This design was run with a modified .lib file in place of the original IHP SG13G2 PDK's. Gate delays, capacitances and power were changed (see the excerpt below), so these are not the results of the original IHP SG13G2. The PDK's .lef, .gds and wire RC files are unchanged.

**config.mk**
```make
export PLATFORM = ihp-sg13g2
export DESIGN_NAME = control_unit
export DESIGN_NICKNAME = d
export VERILOG_FILES = /design/src/rtl/cpu_pkg.sv /design/src/rtl/cpu_alu.sv /design/src/rtl/control_unit.sv
export SDC_FILE = /design/constraint.sdc
export NUM_CORES = 1
export LEC_CHECK = 0
export BUFFER_PORTS_ARGS = -buffer_cell sg13g2_buf_2
export CORE_ASPECT_RATIO = 0.6
export CORE_MARGIN = 17
export CORE_UTILIZATION = 63
export CTS_CLUSTER_DIAMETER = 40
export DETAILED_ROUTE_END_ITERATION = 7
export GPL_ROUTABILITY_DRIVEN = 0
export GPL_TIMING_DRIVEN = 0
export LIB_FILES = /design/modified/sg13g2_stdcell_typ_1p20V_25C.lib
export PLACE_DENSITY = 0.88
export SYNTH_ARGS = -nofsm -noshare
export SYNTH_HDL_FRONTEND = slang
export SYNTH_SLANG_ARGS = --single-unit
```
**constraint.sdc**
```tcl
create_clock -name clk -period 4.9 [get_ports clk]
set_clock_uncertainty 0.2 [all_clocks]
set_input_delay 0.245 -clock clk [delete_from_list [all_inputs] [get_ports clk]]
set_output_delay 0.245 -clock clk [all_outputs]
set_load 0.03 [all_outputs]
```
**src/rtl/cpu_pkg.sv**
```systemverilog
// Shared definitions for the accumulator CPU: opcodes, sequencer states, default widths.
// Helper predicates classify opcodes for memory-read and ACC-write decode.
package cpu_pkg;

  localparam int ADDR_W_DEF = 4;
  localparam int DATA_W_DEF = 8;
  localparam int OPC_W      = 4;

  localparam logic [OPC_W-1:0] OP_NOP = 4'h0;
  localparam logic [OPC_W-1:0] OP_LDA = 4'h1;
  localparam logic [OPC_W-1:0] OP_STA = 4'h2;
  localparam logic [OPC_W-1:0] OP_ADD = 4'h3;
  localparam logic [OPC_W-1:0] OP_SUB = 4'h4;
  localparam logic [OPC_W-1:0] OP_AND = 4'h5;
  localparam logic [OPC_W-1:0] OP_OR  = 4'h6;
  localparam logic [OPC_W-1:0] OP_JMP = 4'h7;
  localparam logic [OPC_W-1:0] OP_JZ  = 4'h8;
  localparam logic [OPC_W-1:0] OP_LDI = 4'h9;
  localparam logic [OPC_W-1:0] OP_HLT = 4'hF;

  typedef enum logic [1:0] {
    ST_FETCH   = 2'd0,
    ST_DECODE  = 2'd1,
    ST_EXECUTE = 2'd2,
    ST_HALT    = 2'd3
  } state_e;

  function automatic logic reads_mem(input logic [OPC_W-1:0] op);
    return (op == OP_LDA) || (op == OP_ADD) || (op == OP_SUB) ||
           (op == OP_AND) || (op == OP_OR);
  endfunction

  function automatic logic writes_acc(input logic [OPC_W-1:0] op);
    return reads_mem(op) || (op == OP_LDI);
  endfunction

endpackage

```
**src/rtl/cpu_alu.sv**
```systemverilog
// Combinational ALU for the accumulator CPU; zero latency, no flow control.
// carry_out is meaningful only for ADD (carry) and SUB (borrow).
module cpu_alu
  import cpu_pkg::*;
#(
  parameter int DATA_W = DATA_W_DEF
) (
  input  logic [DATA_W-1:0] acc,
  input  logic [DATA_W-1:0] operand,
  input  logic [OPC_W-1:0]  opcode,
  output logic [DATA_W-1:0] result,
  output logic              carry_out,
  output logic              zero_out
);

  logic [DATA_W:0] wide;

  // One extra bit so ADD carry and SUB borrow both land in the MSB.
  always_comb begin
    wide = {1'b0, acc};
    case (opcode)
      OP_ADD:         wide = {1'b0, acc} + {1'b0, operand};
      OP_SUB:         wide = {1'b0, acc} - {1'b0, operand};
      OP_AND:         wide = {1'b0, acc & operand};
      OP_OR:          wide = {1'b0, acc | operand};
      OP_LDA, OP_LDI: wide = {1'b0, operand};
      default:        wide = {1'b0, acc};
    endcase
  end

  assign result    = wide[DATA_W-1:0];
  assign carry_out = wide[DATA_W];
  assign zero_out  = (wide[DATA_W-1:0] == '0);

endmodule

```
**src/rtl/control_unit.sv**
```systemverilog
// Fetch/decode/execute sequencer: 3 cycles per instruction, memory enables decoded from state+IR.
// Optional SINGLE_STEP_EN adds a step input that holds FETCH until step is sampled high.
module control_unit
  import cpu_pkg::*;
#(
  parameter int ADDR_W   = ADDR_W_DEF,
  parameter int DATA_W   = DATA_W_DEF,
  parameter int RESET_PC = 0
) (
  input  logic              clk,
  input  logic              reset,
`ifdef SINGLE_STEP_EN
  input  logic              step,
`endif
  output logic [ADDR_W-1:0] instr_addr,
  input  logic [DATA_W-1:0] instr_data,
  output logic [ADDR_W-1:0] mem_addr,
  output logic [DATA_W-1:0] mem_acc,
  output logic              mem_read,
  output logic              mem_write,
  input  logic [DATA_W-1:0] mem_data,
  output logic [DATA_W-1:0] acc_out,
  output logic [ADDR_W-1:0] pc_out,
  output logic              zero,
  output logic              carry,
  output logic              halted
);

  state_e            state_q;
  logic [ADDR_W-1:0] pc_q;
  logic [DATA_W-1:0] ir_q;
  logic [DATA_W-1:0] acc_q;
  logic              z_q;
  logic              c_q;

  logic [OPC_W-1:0]  opcode;
  logic [ADDR_W-1:0] operand;
  logic [DATA_W-1:0] alu_operand;
  logic [DATA_W-1:0] acc_d;
  logic              c_d;
  logic              z_d;
  logic              advance;
  logic              in_mem_phase;

`ifdef SINGLE_STEP_EN
  assign advance = step;
`else
  assign advance = 1'b1;
`endif

  assign opcode       = ir_q[DATA_W-1 -: OPC_W];
  assign operand      = ir_q[ADDR_W-1:0];
  assign in_mem_phase = (state_q == ST_DECODE) || (state_q == ST_EXECUTE);
  assign alu_operand  = (opcode == OP_LDI) ? {{(DATA_W-ADDR_W){1'b0}}, operand} : mem_data;

  cpu_alu #(.DATA_W(DATA_W)) u_alu (
    .acc       (acc_q),
    .operand   (alu_operand),
    .opcode    (opcode),
    .result    (acc_d),
    .carry_out (c_d),
    .zero_out  (z_d)
  );

  always_ff @(posedge clk or negedge reset) begin
    if (!reset) begin
      state_q <= ST_FETCH;
      pc_q    <= ADDR_W'(RESET_PC);
      ir_q    <= '0;
      acc_q   <= '0;
      z_q     <= 1'b0;
      c_q     <= 1'b0;
    end else begin
      case (state_q)
        ST_FETCH: begin
          if (advance) begin
            ir_q    <= instr_data;
            pc_q    <= pc_q + ADDR_W'(1);
            state_q <= ST_DECODE;
          end
        end
        ST_DECODE: state_q <= ST_EXECUTE;
        ST_EXECUTE: begin
          state_q <= (opcode == OP_HLT) ? ST_HALT : ST_FETCH;
          if (writes_acc(opcode)) begin
            acc_q <= acc_d;
            z_q   <= z_d;
          end
          if ((opcode == OP_ADD) || (opcode == OP_SUB)) c_q <= c_d;
          if ((opcode == OP_JMP) || ((opcode == OP_JZ) && z_q)) pc_q <= operand;
        end
        ST_HALT: state_q <= ST_HALT;
      endcase
    end
  end

  // Enables are combinational so reset assertion clears them without waiting for a clock.
  assign mem_read   = in_mem_phase && reads_mem(opcode);
  assign mem_write  = (state_q == ST_EXECUTE) && (opcode == OP_STA);
  assign mem_addr   = in_mem_phase ? operand : '0;
  assign mem_acc    = acc_q;
  assign instr_addr = pc_q;
  assign acc_out    = acc_q;
  assign pc_out     = pc_q;
  assign zero       = z_q;
  assign carry      = c_q;
  assign halted     = (state_q == ST_HALT);

endmodule
```
**ihp-sg13g2_excerpts/config.mk**
```make
# From ihp-sg13g2/config.mk (excerpt)
# A value set with ?= is a default, which the design's own settings replace.
export DONT_USE_CELLS += \
sg13g2_lgcp_1 \
sg13g2_sighold \
sg13g2_slgcp_1 \
sg13g2_dfrbp_2
export MIN_ROUTING_LAYER    ?= Metal2
export MAX_ROUTING_LAYER    ?= Metal5
```
**ihp-sg13g2_excerpts/tech.lef**
```lef
# From ihp-sg13g2/lef/sg13g2_tech.lef (excerpt)
LAYER Metal2
  TYPE ROUTING ;
  DIRECTION VERTICAL ;
  PITCH 0.48 ;
  WIDTH 0.20 ;
END Metal2
LAYER Metal3
  TYPE ROUTING ;
  DIRECTION HORIZONTAL ;
  PITCH 0.42 ;
  WIDTH 0.20 ;
END Metal3
LAYER Metal4
  TYPE ROUTING ;
  DIRECTION VERTICAL ;
  PITCH 0.48 ;
  WIDTH 0.20 ;
END Metal4
LAYER Metal5
  TYPE ROUTING ;
  DIRECTION HORIZONTAL ;
  PITCH 0.42 ;
  WIDTH 0.20 ;
END Metal5
# From ihp-sg13g2/lef/sg13g2_stdcell.lef (excerpt)
SITE CoreSite
  CLASS CORE ;
  SIZE 0.48 BY 3.78 ;
END CoreSite
```
**ihp-sg13g2_excerpts/setRC.tcl**
```tcl
# From ihp-sg13g2/setRC.tcl (excerpt)
# Resistance in kohm and capacitance in pF, per um of wire. Final timing uses extracted values instead.
set_layer_rc -layer Metal2 -resistance 2.53519E-03 -capacitance 1.69121E-04
set_layer_rc -layer Metal3 -resistance 1.54329E-03 -capacitance 1.82832E-04
set_layer_rc -layer Metal4 -resistance 6.31424E-04 -capacitance 1.66454E-04
set_layer_rc -layer Metal5 -resistance 6.84051E-04 -capacitance 8.57431E-05
set_wire_rc -signal -resistance 2.07259E-03 -capacitance 1.73072E-04
set_wire_rc -clock -resistance 2.48603E-03 -capacitance 1.44812E-04
```
**ihp-sg13g2_excerpts/modified/cells.lib**
```liberty
/* modified .lib (not the original values) */
/* Excerpt of the modified library that the flow read. It holds, for a selection of cell families,
   the type with the most total area after synthesis of run 1. Some cells of the worst setup path
   after layout of run 1 are included. Some of that path's arcs have their delay table, with only
   the index points near the path's slews and loads. Where several tables fit an arc's edges, the
   slowest sets its delay; tables that set no delay on this path are left out. The other tables are
   samples, cut to their first index points. Other cells, attributes and tables are omitted. */
/* /design/modified/sg13g2_stdcell_typ_1p20V_25C.lib (modified) */
library (sg13g2_stdcell_typ_1p20V_25C) {
  delay_model : table_lookup;
  capacitive_load_unit (1,pf);
  leakage_power_unit : "1pW";
  time_unit : "1ns";
  voltage_unit : "1V";
  nom_voltage : 1.2;
  power_lut_template (POWER_7x7ds1) {
    variable_1 : input_transition_time;
    variable_2 : total_output_net_capacitance;
  }
  lu_table_template (TIMING_DELAY_7x7ds1) {
    variable_1 : input_net_transition;
    variable_2 : total_output_net_capacitance;
  }
  power_lut_template (passive_POWER_7x1ds1) {
    variable_1 : input_transition_time;
  }
  cell (sg13g2_a21o_1) {
    area : 12.7008;
    pin (X) {
      direction : "output";
      function : "((A1*A2)+B1)";
      max_capacitance : 0.3;
      timing () {
        related_pin : "A1";
        timing_sense : positive_unate;
        timing_type : combinational;
        when : "!B1";
        cell_rise (TIMING_DELAY_7x7ds1) {
          index_1 ("0.174, 0.3294");
          index_2 ("0.001, 0.0234");
          values ( \
            "0.193211, 0.291048", \
            "0.24414, 0.343838" \
          );
        }
      }
    }
    pin (A1) {
      direction : "input";
      capacitance : 0.00296216;
    }
    pin (A2) {
      direction : "input";
      capacitance : 0.00306;
    }
    pin (B1) {
      direction : "input";
      capacitance : 0.00286848;
    }
  }
  cell (sg13g2_a21oi_1) {
    area : 9.072;
    cell_leakage_power : 93.8711;
    pin (Y) {
      direction : "output";
      function : "!((A1*A2)+B1)";
      max_capacitance : 0.3;
      internal_power () {
        related_pin : "B1";
        rise_power (POWER_7x7ds1) {
          index_1 ("0.0186, 0.0966");
          index_2 ("0.001, 0.0234");
          values ( \
            "0.00156539, 0.00187772", \
            "0.0015239, 0.00170401" \
          );
        }
      }
    }
    pin (A1) {
      direction : "input";
      capacitance : 0.00328517;
    }
    pin (A2) {
      direction : "input";
      capacitance : 0.00332394;
    }
    pin (B1) {
      direction : "input";
      capacitance : 0.00313734;
    }
  }
  cell (sg13g2_and2_1) {
    area : 9.072;
    cell_leakage_power : 104.584;
    pin (X) {
      direction : "output";
      function : "(A*B)";
      max_capacitance : 0.3;
      timing () {
        related_pin : "A";
        timing_sense : positive_unate;
        timing_type : combinational;
        cell_rise (TIMING_DELAY_7x7ds1) {
          index_1 ("0.0186, 0.0966");
          index_2 ("0.001, 0.0234, 0.039");
          values ( \
            "0.0702754, 0.143187, 0.189512", \
            "0.104396, 0.17834, 0.224584" \
          );
        }
      }
    }
    pin (A) {
      direction : "input";
      capacitance : 0.00261884;
    }
    pin (B) {
      direction : "input";
      capacitance : 0.0026122;
    }
  }
  cell (sg13g2_buf_1) {
    area : 7.2576;
    cell_leakage_power : 72.8092;
    pin (X) {
      direction : "output";
      function : "A";
      max_capacitance : 0.3;
      timing () {
        related_pin : "A";
        timing_sense : positive_unate;
        timing_type : combinational;
        cell_rise (TIMING_DELAY_7x7ds1) {
          index_1 ("0.0966, 0.174");
          index_2 ("0.0234, 0.039, 0.0648");
          values ( \
            "0.143259, 0.18516, 0.254102", \
            "0.163948, 0.205769, 0.274828" \
          );
        }
      }
    }
    pin (A) {
      direction : "input";
      capacitance : 0.00303294;
    }
  }
  cell (sg13g2_dfrbpq_1) {
    area : 48.9888;
    cell_leakage_power : 301.204;
    pin (Q) {
      direction : "output";
      function : "IQ";
      max_capacitance : 0.3;
      timing () {
        related_pin : "CLK";
        timing_sense : non_unate;
        timing_type : rising_edge;
        cell_rise (TIMING_DELAY_7x7ds1) {
          index_1 ("0.0186, 0.0966, 0.174");
          index_2 ("0.001, 0.0234, 0.039");
          values ( \
            "0.123486, 0.175029, 0.209249", \
            "0.153168, 0.205165, 0.239476", \
            "0.173446, 0.225348, 0.25965" \
          );
        }
      }
    }
    pin (CLK) {
      direction : "input";
      capacitance : 0.00335131;
      internal_power () {
        rise_power (passive_POWER_7x1ds1) {
          index_1 ("0.0186, 0.0966");
          values ( \
            "0.00938978, 0.00906142" \
          );
        }
      }
    }
    pin (D) {
      direction : "input";
      capacitance : 0.00171774;
    }
    pin (RESET_B) {
      direction : "input";
      capacitance : 0.00615486;
    }
    ff (IQ,IQN) {
      clear : "RESET_B'";
      clocked_on : "CLK";
      next_state : "D";
    }
  }
  cell (sg13g2_inv_1) {
    area : 5.4432;
    cell_leakage_power : 27.7214;
    pin (Y) {
      direction : "output";
      function : "!(A)";
      max_capacitance : 0.3;
      timing () {
        related_pin : "A";
        timing_sense : negative_unate;
        timing_type : combinational;
        cell_rise (TIMING_DELAY_7x7ds1) {
          index_1 ("0.0186, 0.0966");
          index_2 ("0.001, 0.0234");
          values ( \
            "0.0246776, 0.101876", \
            "0.0478001, 0.152855" \
          );
        }
      }
    }
    pin (A) {
      direction : "input";
      capacitance : 0.00369901;
    }
  }
  cell (sg13g2_mux2_1) {
    area : 18.144;
    cell_leakage_power : 206.925;
    pin (X) {
      direction : "output";
      function : "(!S*A0)+(S*A1)";
      max_capacitance : 0.3;
      timing () {
        related_pin : "A0";
        timing_sense : positive_unate;
        timing_type : combinational;
        cell_rise (TIMING_DELAY_7x7ds1) {
          index_1 ("0.0186, 0.0966, 0.174");
          index_2 ("0.001, 0.0234");
          values ( \
            "0.0777625, 0.147273", \
            "0.112718, 0.182556", \
            "0.136505, 0.207222" \
          );
        }
      }
    }
    pin (A0) {
      direction : "input";
      capacitance : 0.00280836;
    }
    pin (A1) {
      direction : "input";
      capacitance : 0.00291346;
    }
    pin (S) {
      direction : "input";
      capacitance : 0.00510081;
    }
  }
  cell (sg13g2_nand2_1) {
    area : 7.2576;
    cell_leakage_power : 51.1847;
    pin (Y) {
      direction : "output";
      function : "!(A*B)";
      max_capacitance : 0.3;
      timing () {
        related_pin : "A";
        timing_sense : negative_unate;
        timing_type : combinational;
        cell_rise (TIMING_DELAY_7x7ds1) {
          index_1 ("0.0186, 0.0966, 0.174");
          index_2 ("0.001, 0.0234");
          values ( \
            "0.022718, 0.0868603", \
            "0.0437056, 0.129513", \
            "0.0541793, 0.163308" \
          );
        }
      }
    }
    pin (A) {
      direction : "input";
      capacitance : 0.00334768;
    }
    pin (B) {
      direction : "input";
      capacitance : 0.00345462;
    }
  }
  cell (sg13g2_nor2_1) {
    area : 7.2576;
    cell_leakage_power : 38.974;
    pin (Y) {
      direction : "output";
      function : "!(A+B)";
      max_capacitance : 0.3;
    }
    pin (A) {
      direction : "input";
      capacitance : 0.00392248;
    }
    pin (B) {
      direction : "input";
      capacitance : 0.00376559;
    }
  }
  cell (sg13g2_nor4_2) {
    area : 21.7728;
    pin (Y) {
      direction : "output";
      function : "!(A+B+C+D)";
      max_capacitance : 0.6;
      timing () {
        related_pin : "C";
        timing_sense : negative_unate;
        timing_type : combinational;
        cell_rise (TIMING_DELAY_7x7ds1) {
          index_1 ("0.0186, 0.0966, 0.174, 0.3294");
          index_2 ("0.001, 0.0468");
          values ( \
            "0.0978939, 0.392161", \
            "0.123227, 0.420113", \
            "0.140256, 0.446101", \
            "0.16468, 0.49876" \
          );
        }
      }
    }
    pin (A) {
      direction : "input";
      capacitance : 0.00742896;
    }
    pin (B) {
      direction : "input";
      capacitance : 0.00737514;
    }
    pin (C) {
      direction : "input";
      capacitance : 0.00731696;
    }
    pin (D) {
      direction : "input";
      capacitance : 0.00713882;
    }
  }
  cell (sg13g2_o21ai_1) {
    area : 9.072;
    cell_leakage_power : 105.111;
    pin (Y) {
      direction : "output";
      function : "!((A1+A2)*B1)";
      max_capacitance : 0.3;
      timing () {
        related_pin : "A1";
        timing_sense : negative_unate;
        timing_type : combinational;
        cell_rise (TIMING_DELAY_7x7ds1) {
          index_1 ("0.0186, 0.0966");
          index_2 ("0.001, 0.0234, 0.039");
          values ( \
            "0.0601573, 0.201264, 0.297886", \
            "0.0858135, 0.230429, 0.327305" \
          );
        }
      }
      internal_power () {
        related_pin : "B1";
        rise_power (POWER_7x7ds1) {
          index_1 ("0.0186, 0.0966, 0.174");
          index_2 ("0.001, 0.0234");
          values ( \
            "0.00150174, 0.00195714", \
            "0.00136574, 0.00174785", \
            "0.00149723, 0.00161957" \
          );
        }
      }
    }
    pin (A1) {
      direction : "input";
      capacitance : 0.0043493;
    }
    pin (A2) {
      direction : "input";
      capacitance : 0.00430937;
    }
    pin (B1) {
      direction : "input";
      capacitance : 0.00414042;
    }
  }
  cell (sg13g2_or2_1) {
    area : 9.072;
    cell_leakage_power : 71.2349;
    pin (X) {
      direction : "output";
      function : "(A+B)";
      max_capacitance : 0.3;
      timing () {
        related_pin : "A";
        timing_sense : positive_unate;
        timing_type : combinational;
        cell_rise (TIMING_DELAY_7x7ds1) {
          index_1 ("0.0186, 0.0966, 0.174");
          index_2 ("0.001, 0.0234, 0.039");
          values ( \
            "0.045657, 0.0990962, 0.134277", \
            "0.0757596, 0.129623, 0.164846", \
            "0.0951726, 0.14974, 0.18493" \
          );
        }
      }
    }
    pin (A) {
      direction : "input";
      capacitance : 0.00343156;
    }
    pin (B) {
      direction : "input";
      capacitance : 0.003193;
    }
  }
  cell (sg13g2_xnor2_1) {
    area : 14.5152;
    cell_leakage_power : 161.657;
    pin (Y) {
      direction : "output";
      function : "!(A^B)";
      max_capacitance : 0.3;
    }
    pin (A) {
      direction : "input";
      capacitance : 0.0053407;
    }
    pin (B) {
      direction : "input";
      capacitance : 0.00483389;
    }
  }
  cell (sg13g2_xor2_1) {
    area : 14.5152;
    pin (X) {
      direction : "output";
      function : "(A^B)";
      max_capacitance : 0.3;
      timing () {
        related_pin : "A";
        timing_sense : positive_unate;
        timing_type : combinational;
        when : "!B";
        cell_fall (TIMING_DELAY_7x7ds1) {
          index_1 ("0.0966, 0.174, 0.3294");
          index_2 ("0.001, 0.0234");
          values ( \
            "0.125909, 0.193459", \
            "0.146905, 0.216327", \
            "0.176572, 0.249898" \
          );
        }
      }
    }
    pin (A) {
      direction : "input";
      capacitance : 0.00545801;
    }
    pin (B) {
      direction : "input";
      capacitance : 0.00487883;
    }
  }
}
```
The following results are with the modified .lib, not the original.
Use of the excerpt's cells after synthesis of run 1
instances and area
  library cell                   number  total area (um^2)
  dfrbpq_1                       24      1175.7
  o21ai_1                        38      344.7
  a21oi_1                        37      335.7
  nand2_1                        32      232.2
  mux2_1                         12      217.7
  buf_1                          25      181.4
  nor2_1                         23      166.9
  xnor2_1                        10      145.2
  a21o_1                         10      127.0
  and2_1                         11      99.8
  inv_1                          16      87.1
  xor2_1                         4       58.1
  or2_1                          6       54.4
  nor4_2                         1       21.8
  types not in the excerpt (22)  112     1267.7
  total                          361     4515.5

Cell delays on the worst setup path of the routed design of run 1
Loads are pin plus wire capacitance. Wire resistance can move a delay away from a plain table lookup.

launch
  path type = input-to-reg
  arrival at the input port = 0.2450 ns

arc by arc
  library cell  pins     edges         wire delay to the input (ns)  input slew (ns)  fanout  output load (pF)  arc delay (ns)
  buf_2         A -> X   fall -> fall  0.0000                        0.0001           2       0.0155            0.0688
  buf_1         A -> X   fall -> fall  0.0002                        0.0338           8       0.0476            0.1613
  nor4_2        C -> Y   fall -> rise  0.0006                        0.1456           4       0.0368            0.3703
  a21oi_2       B1 -> Y  rise -> fall  0.0006                        0.3834           1       0.0124            0.1404
  xnor2_1       B -> Y   fall -> fall  0.0002                        0.1336           1       0.0070            0.1503
  a21oi_2       A2 -> Y  fall -> rise  0.0000                        0.0720           3       0.0191            0.1692
  buf_1         A -> X   rise -> rise  0.0002                        0.1476           8       0.0394            0.1996
  a221oi_1      A2 -> Y  rise -> fall  0.0006                        0.1596           1       0.0047            0.1718
  a221oi_1      B2 -> Y  fall -> rise  0.0000                        0.1548           5       0.0340            0.6129
  nor3_1        A -> Y   rise -> fall  0.0008                        0.6449           1       0.0057            0.1830
  xor2_1        A -> X   fall -> fall  0.0000                        0.1406           1       0.0039            0.1468
  a221oi_1      A2 -> Y  fall -> rise  0.0000                        0.0632           2       0.0123            0.3228
  a21o_1        A1 -> X  rise -> rise  0.0001                        0.2978           1       0.0024            0.2400

at the end point
  arrival = 3.1860 ns
  required time = 4.8028 ns
  path slack = 1.6168 ns

The following results are with the modified .lib, not the original.
==> out/qor.yml, run 1 <==
clock_tree:
  clk_root_buffer_cell: "buf_4"
  cts.sinks: 24
  cts_resized: 0
  cts_buffers: 5
  cts_setup_buffers: 0
  cts_tree: "built"
  postCtsHoldBufs: 5
  clk_path_buf_depth: 2
  htree_levels: 2
  clk_latency_ps: 200
  clk_pin_slew_ps: 50
synthesis:
  synth-seq-cells: 24
  ys.warnings.count: 1
  yosysMostFrequentCell: "o21ai_1"
  syn_area_sq_um: 4520
  syn_inst: 361
  synth_area_per_cell_sq_um: 12.5
  synth_top_area_share_pct: 26.0
  ys_top_cells_by_count: "o21ai_1, a21oi_1, nand2_1"
  synth-main-ff-cell: "dfrbpq_1"
  ys_types: 36
  synth_area_leaders: "dfrbpq_1, o21ai_1, a21oi_1"
  synth_nets: 379
  synth-seq-area-share_pct: 26.0
  synth_largest_area_cell: "dfrbpq_1"
cells_and_area:
  fin_area_sq_um: 5310
  multiInputGateArea_sq_um: 3020
  n_antenna_cell: 0
  seqCellArea_sq_um: 1180
  drive_gt1_share_pct: 16.8
  final_nets: 466
  synthToLayoutAreaGrowth_pct: 17.5
  fillers: 318
floorplanning:
  die_y_um: 99.6
  start_util_pct: 68.5
  core_sq_um: 6590
  rows: 16
  io_pins: 51
  chipWidth_um: 143
  die-area_sq_um: 14300
  well_tap_count: 0
power:
  combPwrFrac_pct: 66.5
  p_sw_mw: 0.852
  intPower_mw: 0.686
  pwr-share-seq_pct: 27.9
  pwr_density_cell_nw_per_um2: 290
  ir_drop_v: 0.00613
  clkPwrFrac_pct: 5.6
  leakage_nw: 65.9
  p_sw_share_pct: 55.4
timing:
  slew_viol_final: 0
  hold_violations: 0
  rsz0062_at_grt: "no"
  worst_pin_slew_ps: 645
  setup_viol: 0
  slew_headroom_pct: 74.3
  drv_fanout: 0
  period_minus_slack_ps: 3280
  holdWs_ps: 22.9
  fmaxAchievable_mhz: 305
  tns_ps: 0
  period_share_pct: 67.0
placed_design:
  portBuffers: 50
  hpwlAfterDp_mm: 9.91
  place_area_sq_um: 5150
setup_path:
  arrival_ps: 3190
  cp_common_cell: "a221oi_1"
  path_cells: "buf_2, buf_1, nor4_2, a21oi_2, xnor2_1, a21oi_2, buf_1, a221oi_1, a221oi_1, nor3_1, xor2_1, a221oi_1, a21o_1"
  critPathCaptureType: "register"
  crit_type: "input port to register"
  critPathMaxFanout: 8
  crit_path_start_kind: "input port"
  cpPeakStageDelay_ps: 610
  cp_data_required_time_ps: 4800
  cp_slowest_cell: "a221oi_1"
status:
  outcome: "finished, final reports clean"
worst_hold_path:
  min_path_type: "input port to register"
routing:
  wl_per_cell_um: 27.7
  routed_wl_mm: 12.4
  drt_iter0_drc: 505
  vias: 3179
  detail_route.vias_per_cell: 7.13
  ant_nets: 0
  dr.pass1.iters: 5
  drc: 0
grt:
  antenna_found_initial: 0
  gr-usage-all-layers_pct: 12.2
  grt_max_degree: 9
  grt_pass1_vias: 3034
  grt_overflow: 0
  grt_pass1_wl_mm: 19.9
run:
  drv_cap: 0
## per-layer routing
metal / track usage [%] / up-vias / wire (um)
Metal3: 20.4 / 227 / 6090
Metal4: 0.369 / 29 / 850
Metal2: 27.9 / 1432 / 5130
Metal1: - / 1491 / -
Metal5: 0.768 / - / 285
## cells in the final DEF, fill, tap and decap left out, drive strengths merged
cell type and instances:
nor3 19, and4 1, a21o 10, inv 16, a22oi 15, and2 11, nand2b 6, or2 6
xor2 4, nor2b 4, dlygate4sd3 5, nand3 19, mux2 14, dfrbpq 24, or3 3, xnor2 10
nand2 33, or4 2, o21ai 38, buf 109, a221oi 11, nor2 25, and3 4, nand4 7
a21oi 41, nor4 9
## logic make-up (layout without fill, tap and decap cells)
group,Yosys count,count (layout),share of synthesized area (%)
compound gates,115,115,26.3
xor+xnor,14,14,4.50
buf+inv,45,130,7.19
flops,24,24,26.0
mux,14,14,5.71
simple gates,149,149,30.3
## power by group through the flow
stage,sequential (mW),combinational [mW],clock (mW)
after floorplan,0.448,0.652,0
after global placement,0.430,0.917,0
after detailed placement,0.428,0.989,0
after CTS,0.425,0.997,0.0872
after global routing,0.438,1.11,0.0943
final,0.429,1.02,0.0867
## area by class of cell
type,count,share of cell area [%]
clock buffer,5,1.37
sequential,24,22.2
timing repair buffer,80,13.5
buffer,29,4.48
inverter,16,1.64
multi-input combinational,292,56.8
## state kept, by name, indices dropped and copies added (netlist names)
register,cells
acc_out,8
ir_q,8
instr_addr,4
carry,1
state_q,2
zero,1
## path summary, 6_finish.rpt
check	startpoint	endpoint	slack (ps)	depth (start not counted)
hold / removal	instr_data[0]	ir_q[0]$_DFFE_PN0P_	20	2
setup reg to reg	ir_q[4]$_DFFE_PN0P_	zero$_DFFE_PN0P_	1620	12
setup / recovery	mem_data[0]	zero$_DFFE_PN0P_	1620	13
min in group asynchronous	reset	zero$_DFFE_PN0P_	210	2
max in group asynchronous	reset	state_q[1]$_DFF_PN0_	3970	3
hold reg to reg	carry$_DFFE_PN0P_	carry$_DFFE_PN0P_	80	1
## through the flow
step	setup slack, ps	util, %	instances	power [mW]
floorplan	2330	-	361	1.10
global placement	1700	75.4	411	1.35
detailed placement	1550	78.2	436	1.42
CTS	1750	80.5	446	1.51
global route	1400	80.5	446	1.64
finish	1620	80.5	446	1.54
## worst max-delay path, delay by kind of cell
family | cells | cell delay (ps)
simple gates | 2 | 550
buf+inv | 3 | 430
compound gates | 6 | 1650
xor+xnor | 2 | 300
(Power assumes the default switching activity.)
==> inputs of run 2 (changes only) <==
--- a/config.mk
+++ b/config.mk
@@ -8,13 +8,13 @@
 export BUFFER_PORTS_ARGS = -buffer_cell sg13g2_buf_2
 export CORE_ASPECT_RATIO = 0.6
 export CORE_MARGIN = 17
-export CORE_UTILIZATION = 63
+export CORE_UTILIZATION = 53
 export CTS_CLUSTER_DIAMETER = 40
 export DETAILED_ROUTE_END_ITERATION = 7
 export GPL_ROUTABILITY_DRIVEN = 0
 export GPL_TIMING_DRIVEN = 0
 export LIB_FILES = /design/modified/sg13g2_stdcell_typ_1p20V_25C.lib
-export PLACE_DENSITY = 0.88
+export PLACE_DENSITY = 0.79
 export SYNTH_ARGS = -nofsm -noshare
 export SYNTH_HDL_FRONTEND = slang
 export SYNTH_SLANG_ARGS = --single-unit
==> constraint.sdc (replaced) <==
create_clock -name clk -period 2.6 [get_ports clk]
set_clock_uncertainty 0.2 [all_clocks]
set_input_delay 0.13 -clock clk [delete_from_list [all_inputs] [get_ports clk]]
set_output_delay 0.13 -clock clk [all_outputs]
set_load 0.03 [all_outputs]
The following results are with the modified .lib, not the original.
==> run 2 against run 1 <==
  * The flow now finishes with violations (setup timing)
  * Register-to-register slack worse by 1700 ps
  * Critical endpoint unchanged
  * Total power up 120%
  * Largest power group unchanged
  * Utilization fell by 5.7 points
  * Clock power is 94% higher
  * Clock-buffer cell count is the same
  * Sequential cell count unchanged
  * Sequential share of layout area shrank 2.6 points
  * Die area is 13% higher
  * Setup slack got worse by 1700 ps
  * Critical path depth grew 2
  * Critical path type is now register to register
  * Global-route usage is 0.97 points lower
  * Highest routed layer unchanged
  * Sequential power rose by 91%
==> out/qor.yml, run 2 (same netlist as run 1, synthesis figures left out) <==
floorplanning:
  die_y_um: 106
  die-area_sq_um: 16200
  rows: 18
  core_sq_um: 8070
  well_tap_count: 0
  io_pins: 51
  chipWidth_um: 153
  start_util_pct: 56.0
worst_hold_path:
  min_path_type: "register to register"
routing:
  ant_nets: 0
  dr.pass1.iters: 5
  wl_metal4_mm: 1.17
  wl_per_cell_um: 27.2
  dr_wl_metal3_mm: 6.63
  routed_wl_mm: 13.9
  vias: 3407
  drt_iter0_drc: 469
  detail_route.vias_per_cell: 6.68
  top_layer: "Metal5"
  drc: 0
  drt-metal2-wl_mm: 6.00
cells_and_area:
  final_common_cell: "buf_1"
  n_antenna_cell: 0
  final_nets: 530
  mostFrequentLayoutCells: "buf_1, buf_2, o21ai_1"
  fillers: 380
  synthToLayoutAreaGrowth_pct: 33.7
  fin_area_sq_um: 6040
  drive_gt1_share_pct: 22.2
grt:
  grt_overflow: 0
  antenna_found_initial: 0
  gr-usage-all-layers_pct: 11.2
  grt_pass1_wl_mm: 20.8
  grt_max_degree: 9
  grt_pass1_vias: 3245
timing:
  period_minus_slack_ps: 2690
  setup_viol: 2
  slew_headroom_pct: 81.5
  rsz0062_at_grt: "yes"
  worst_pin_slew_ps: 465
  drv_fanout: 0
  hold_violations: 0
  worst_slack_ps: -93.0
  slew_viol_final: 0
  fmaxAchievable_mhz: 371
  tns_ps: -168
  period_share_pct: 104
clock_tree:
  cts_buffers: 5
  cts.sinks: 24
  clk_path_buf_depth: 2
  clk_pin_slew_ps: 60
  clk_latency_ps: 200
  cts_tree: "built"
  htree_levels: 2
  clk_root_buffer_cell: "buf_4"
setup_path:
  cp_data_required_time_ps: 2510
  arrival_ps: 2600
  critPathCaptureType: "register"
  crit_type: "register to register"
  crit_path_start_kind: "register"
  critPathMaxFanout: 8
placed_design:
  place_area_sq_um: 5160
  hpwlAfterDp_mm: 10.2
  portBuffers: 50
power:
  ir_drop_v: 0.00887
  leakage_nw: 99.5
  pwr_density_cell_nw_per_um2: 552
run:
  drv_cap: 0
status:
  failed_checks: "setup timing"
  outcome: "complete, but fails checks"
==> run 2: changes by cell type in the layout (fill, tap and decap cells not counted), moves of 3 or more <==
cell	delta
a21oi_1	-4
a21oi_2	+4
buf_1	+39
buf_2	+14
buf_8	+5
dfrbpq_1	-4
dfrbpq_2	+4
dlygate4sd3_1	+3
nor4_1	-3
nor4_2	+3
==> run 2: critical path, stage by stage (launching register included) <==
cell and delay [ps]:
dfrbpq_2 180, buf_1 80, nand2b_1 90, buf_2 120, buf_8 90, o21ai_1 180
buf_1 120, buf_1 100, o21ai_1 70, a21o_1 240, xor2_1 170, and2_1 120
a221oi_1 240, nand4_1 240, nor4_1 180, a21o_1 190
==> run 2: final cells by class <==
cell class	instances	area (sq um)	area share, %
buffer	28	234	3.88
clock buffer	5	72.6	1.20
inverter	16	87.1	1.44
multi-input combinational	292	3090	51.2
sequential	24	1180	19.6
timing repair buffer	145	1370	22.7
==> run 2: through the flow <==
stage	util, %	setup slack, ps	hold WS, ps	cells	total power [mW]
global placement	61.6	-514	66.3	411	2.55
finish	74.9	-93.0	86.8	510	3.33
detailed placement	63.9	-734	83.8	437	2.69
floorplan	-	103	6.64	361	2.07
CTS	70.7	4.61	94.4	488	3.05
global route	74.9	-234	112	510	3.54
==> run 2: timing repair <==
item	CTS	global route
pin swaps	23	25
setup buffers	39	25
resized for setup	18	30
endpoints found under the hold margin	8	0
setup endpoints to repair	4	6
hold buffers	8	0
==> run 2: path summary, 6_finish.rpt <==
| path | from | endpoint | slack (ps) | depth (start not counted) |
|---|---|---|---|---|
| min in group asynchronous | reset | acc_out[1]$_DFFE_PN0P_ | 170 | 3 |
| setup / recovery | ir_q[7]$_DFFE_PN0P_ | zero$_DFFE_PN0P_ | -90 | 15 |
| hold reg to reg | carry$_DFFE_PN0P_ | carry$_DFFE_PN0P_ | 90 | 1 |
| hold / removal | carry$_DFFE_PN0P_ | carry$_DFFE_PN0P_ | 90 | 1 |
| max in group asynchronous | reset | instr_addr[0]$_DFFE_PN0P_ | 1880 | 3 |
| setup reg to reg | ir_q[7]$_DFFE_PN0P_ | zero$_DFFE_PN0P_ | -90 | 15 |
==> run 2: where the power goes <==
group	switching (mW)	total, mW	internal [mW]
registers	0.188	0.818	0.629
logic	1.50	2.35	0.853
clock network	0.101	0.168	0.0665
total	1.79	3.33	1.55
==> run 2: layer usage <==
layer,vias up,track usage [%]
Metal5,-,0
Metal3,226,19.4
Metal2,1545,25.7
Metal4,16,0.623
Metal1,1620,-
==> inputs of run 3 (changes only) <==
--- a/config.mk
+++ b/config.mk
@@ -6,7 +6,6 @@
 export NUM_CORES = 1
 export LEC_CHECK = 0
 export BUFFER_PORTS_ARGS = -buffer_cell sg13g2_buf_2
-export CORE_ASPECT_RATIO = 0.6
 export CORE_MARGIN = 17
 export CORE_UTILIZATION = 53
 export CTS_CLUSTER_DIAMETER = 40
The following results are with the modified .lib, not the original.
==> run 3 against run 2 <==
  * The flow still finishes with violations (setup timing)
  * Setup slack improved by 54 ps
  * Critical path depth did not move
  * Utilization fell by 1.1 points
  * Fmax rose by 2.0%
  * Combinational power fell by 6%
  * Total power fell by 5.0%
  * Sequential cell count did not move
  * Clock-buffer cell count did not move
  * Sequential share of layout area rose by 0.54 points
  * Critical path type unchanged
  * Via count rose by 1.3%
==> out/qor.yml, run 3 (same netlist as run 1, synthesis figures left out) <==
setup_path:
  arrival_ps: 2540
  cp_data_required_time_ps: 2500
  critPathCaptureType: "register"
  reg2reg_slack_ps: -40
  crit_type: "register to register"
  critPathMaxFanout: 5
  crit_path_start_kind: "register"
clock_tree:
  clk_root_buffer_cell: "buf_4"
  clk_latency_ps: 200
  cts_buffers: 5
  htree_levels: 2
  clk_path_buf_depth: 2
  cts_tree: "built"
  clk_pin_slew_ps: 50
  cts.sinks: 24
status:
  failed_checks: "setup timing"
  outcome: "complete, but fails checks"
power:
  pwr_density_cell_nw_per_um2: 539
  finalPower_mw: 3.17
  ir_drop_v: 0.00583
  leakage_nw: 98.5
floorplanning:
  io_pins: 51
  die-area_sq_um: 16000
  start_util_pct: 56.7
  well_tap_count: 0
  core_sq_um: 7970
  die_y_um: 126
  chipWidth_um: 126
  rows: 23
placed_design:
  portBuffers: 50
  place_area_sq_um: 5160
  hpwlAfterDp_mm: 9.19
  dp.cells: 437
grt:
  gr-usage-all-layers_pct: 10.7
  antenna_found_initial: 0
  grt_max_degree: 9
  grt_pass1_vias: 3049
  grt_overflow: 0
  grt_pass1_wl_mm: 19.4
routing:
  vias: 3450
  detail_route.vias_per_cell: 6.94
  ant_nets: 0
  dr.pass1.iters: 5
  wl_per_cell_um: 26.7
  drc: 0
  routed_wl_mm: 13.3
  drt_iter0_drc: 370
cells_and_area:
  final_core_util_pct: 73.7
  synthToLayoutAreaGrowth_pct: 30.1
  final_cells: 497
  final_common_cell: "buf_1"
  final_nets: 517
  fin_area_sq_um: 5880
  drive_gt1_share_pct: 21.3
  n_antenna_cell: 0
  mostFrequentLayoutCells: "buf_1, buf_2, o21ai_1"
timing:
  drv_fanout: 0
  slew_viol_final: 0
  fmaxAchievable_mhz: 379
  period_share_pct: 102
  period_minus_slack_ps: 2640
  setup_viol: 1
  hold_violations: 0
  slew_headroom_pct: 84.9
  worst_slack_ps: -39.4
  worst_pin_slew_ps: 379
  holdWs_ps: 79.4
  rsz0062_at_grt: "yes"
worst_hold_path:
  min_path_type: "register to register"
run:
  drv_cap: 0
run 3: changes by cell type in the layout (fill, tap and decap cells not counted), sizes merged:
cell / change
buf: -13
run 3: layout make-up:
type	count	area [sq um]
buffer	27	225
clock buffer	5	72.6
fill	379	2090
inverter	16	87.1
multi-input combinational	292	3070
sequential	24	1180
timing repair buffer	133	1240
run 3: per-layer routing:
metal,track usage [%],wire (um)
Metal4,0.746,1640
Metal5,0,88
Metal3,15.9,5350
Metal2,27.6,6180
run 3: stage by stage:
stage / TNS [ps] / setup slack (ps)
global route: -413 / -181
detailed placement: -1350 / -505
finish: -39.4 / -39.4
floorplan: 0 / 103
CTS: -93.3 / -93.3
global placement: -881 / -378
run 3: final timing paths:
kind / start / end / cells past startpoint
setup / recovery: ir_q[7]$_DFFE_PN0P_ / zero$_DFFE_PN0P_ / 15
hold / removal: carry$_DFFE_PN0P_ / carry$_DFFE_PN0P_ / 1
setup reg to reg: ir_q[7]$_DFFE_PN0P_ / zero$_DFFE_PN0P_ / 15
hold reg to reg: carry$_DFFE_PN0P_ / carry$_DFFE_PN0P_ / 1
max in group asynchronous: reset / zero$_DFFE_PN0P_ / 3
min in group asynchronous: reset / acc_out[1]$_DFFE_PN0P_ / 3
run 3: where the power goes:
part	internal [mW]	total (mW)	switching, mW
Combinational	0.770	2.20	1.43
Clock	0.0664	0.164	0.0971
Sequential	0.630	0.805	0.175
Total	1.47	3.17	1.70
run 3: repair_timing:
item | 4_1_cts | 5_1_grt
pin swaps | 16 | 25
hold buffers | 8 | 0
setup buffers | 23 | 26
setup endpoints to repair | 4 | 6
resized for setup | 10 | 26
hold endpoints to repair | 8 | 0
run 3: critical path, cell delays in order, from the launching register on:
cell	delay, ps
dfrbpq_2	180
nor2b_2	140
buf_2	110
buf_8	80
buf_1	90
nand3_1	120
buf_2	130
buf_1	90
a21oi_1	130
nor3_1	110
nor3_1	200
nor3_1	130
a221oi_1	240
nand4_1	220
nor4_2	150
a21o_1	200
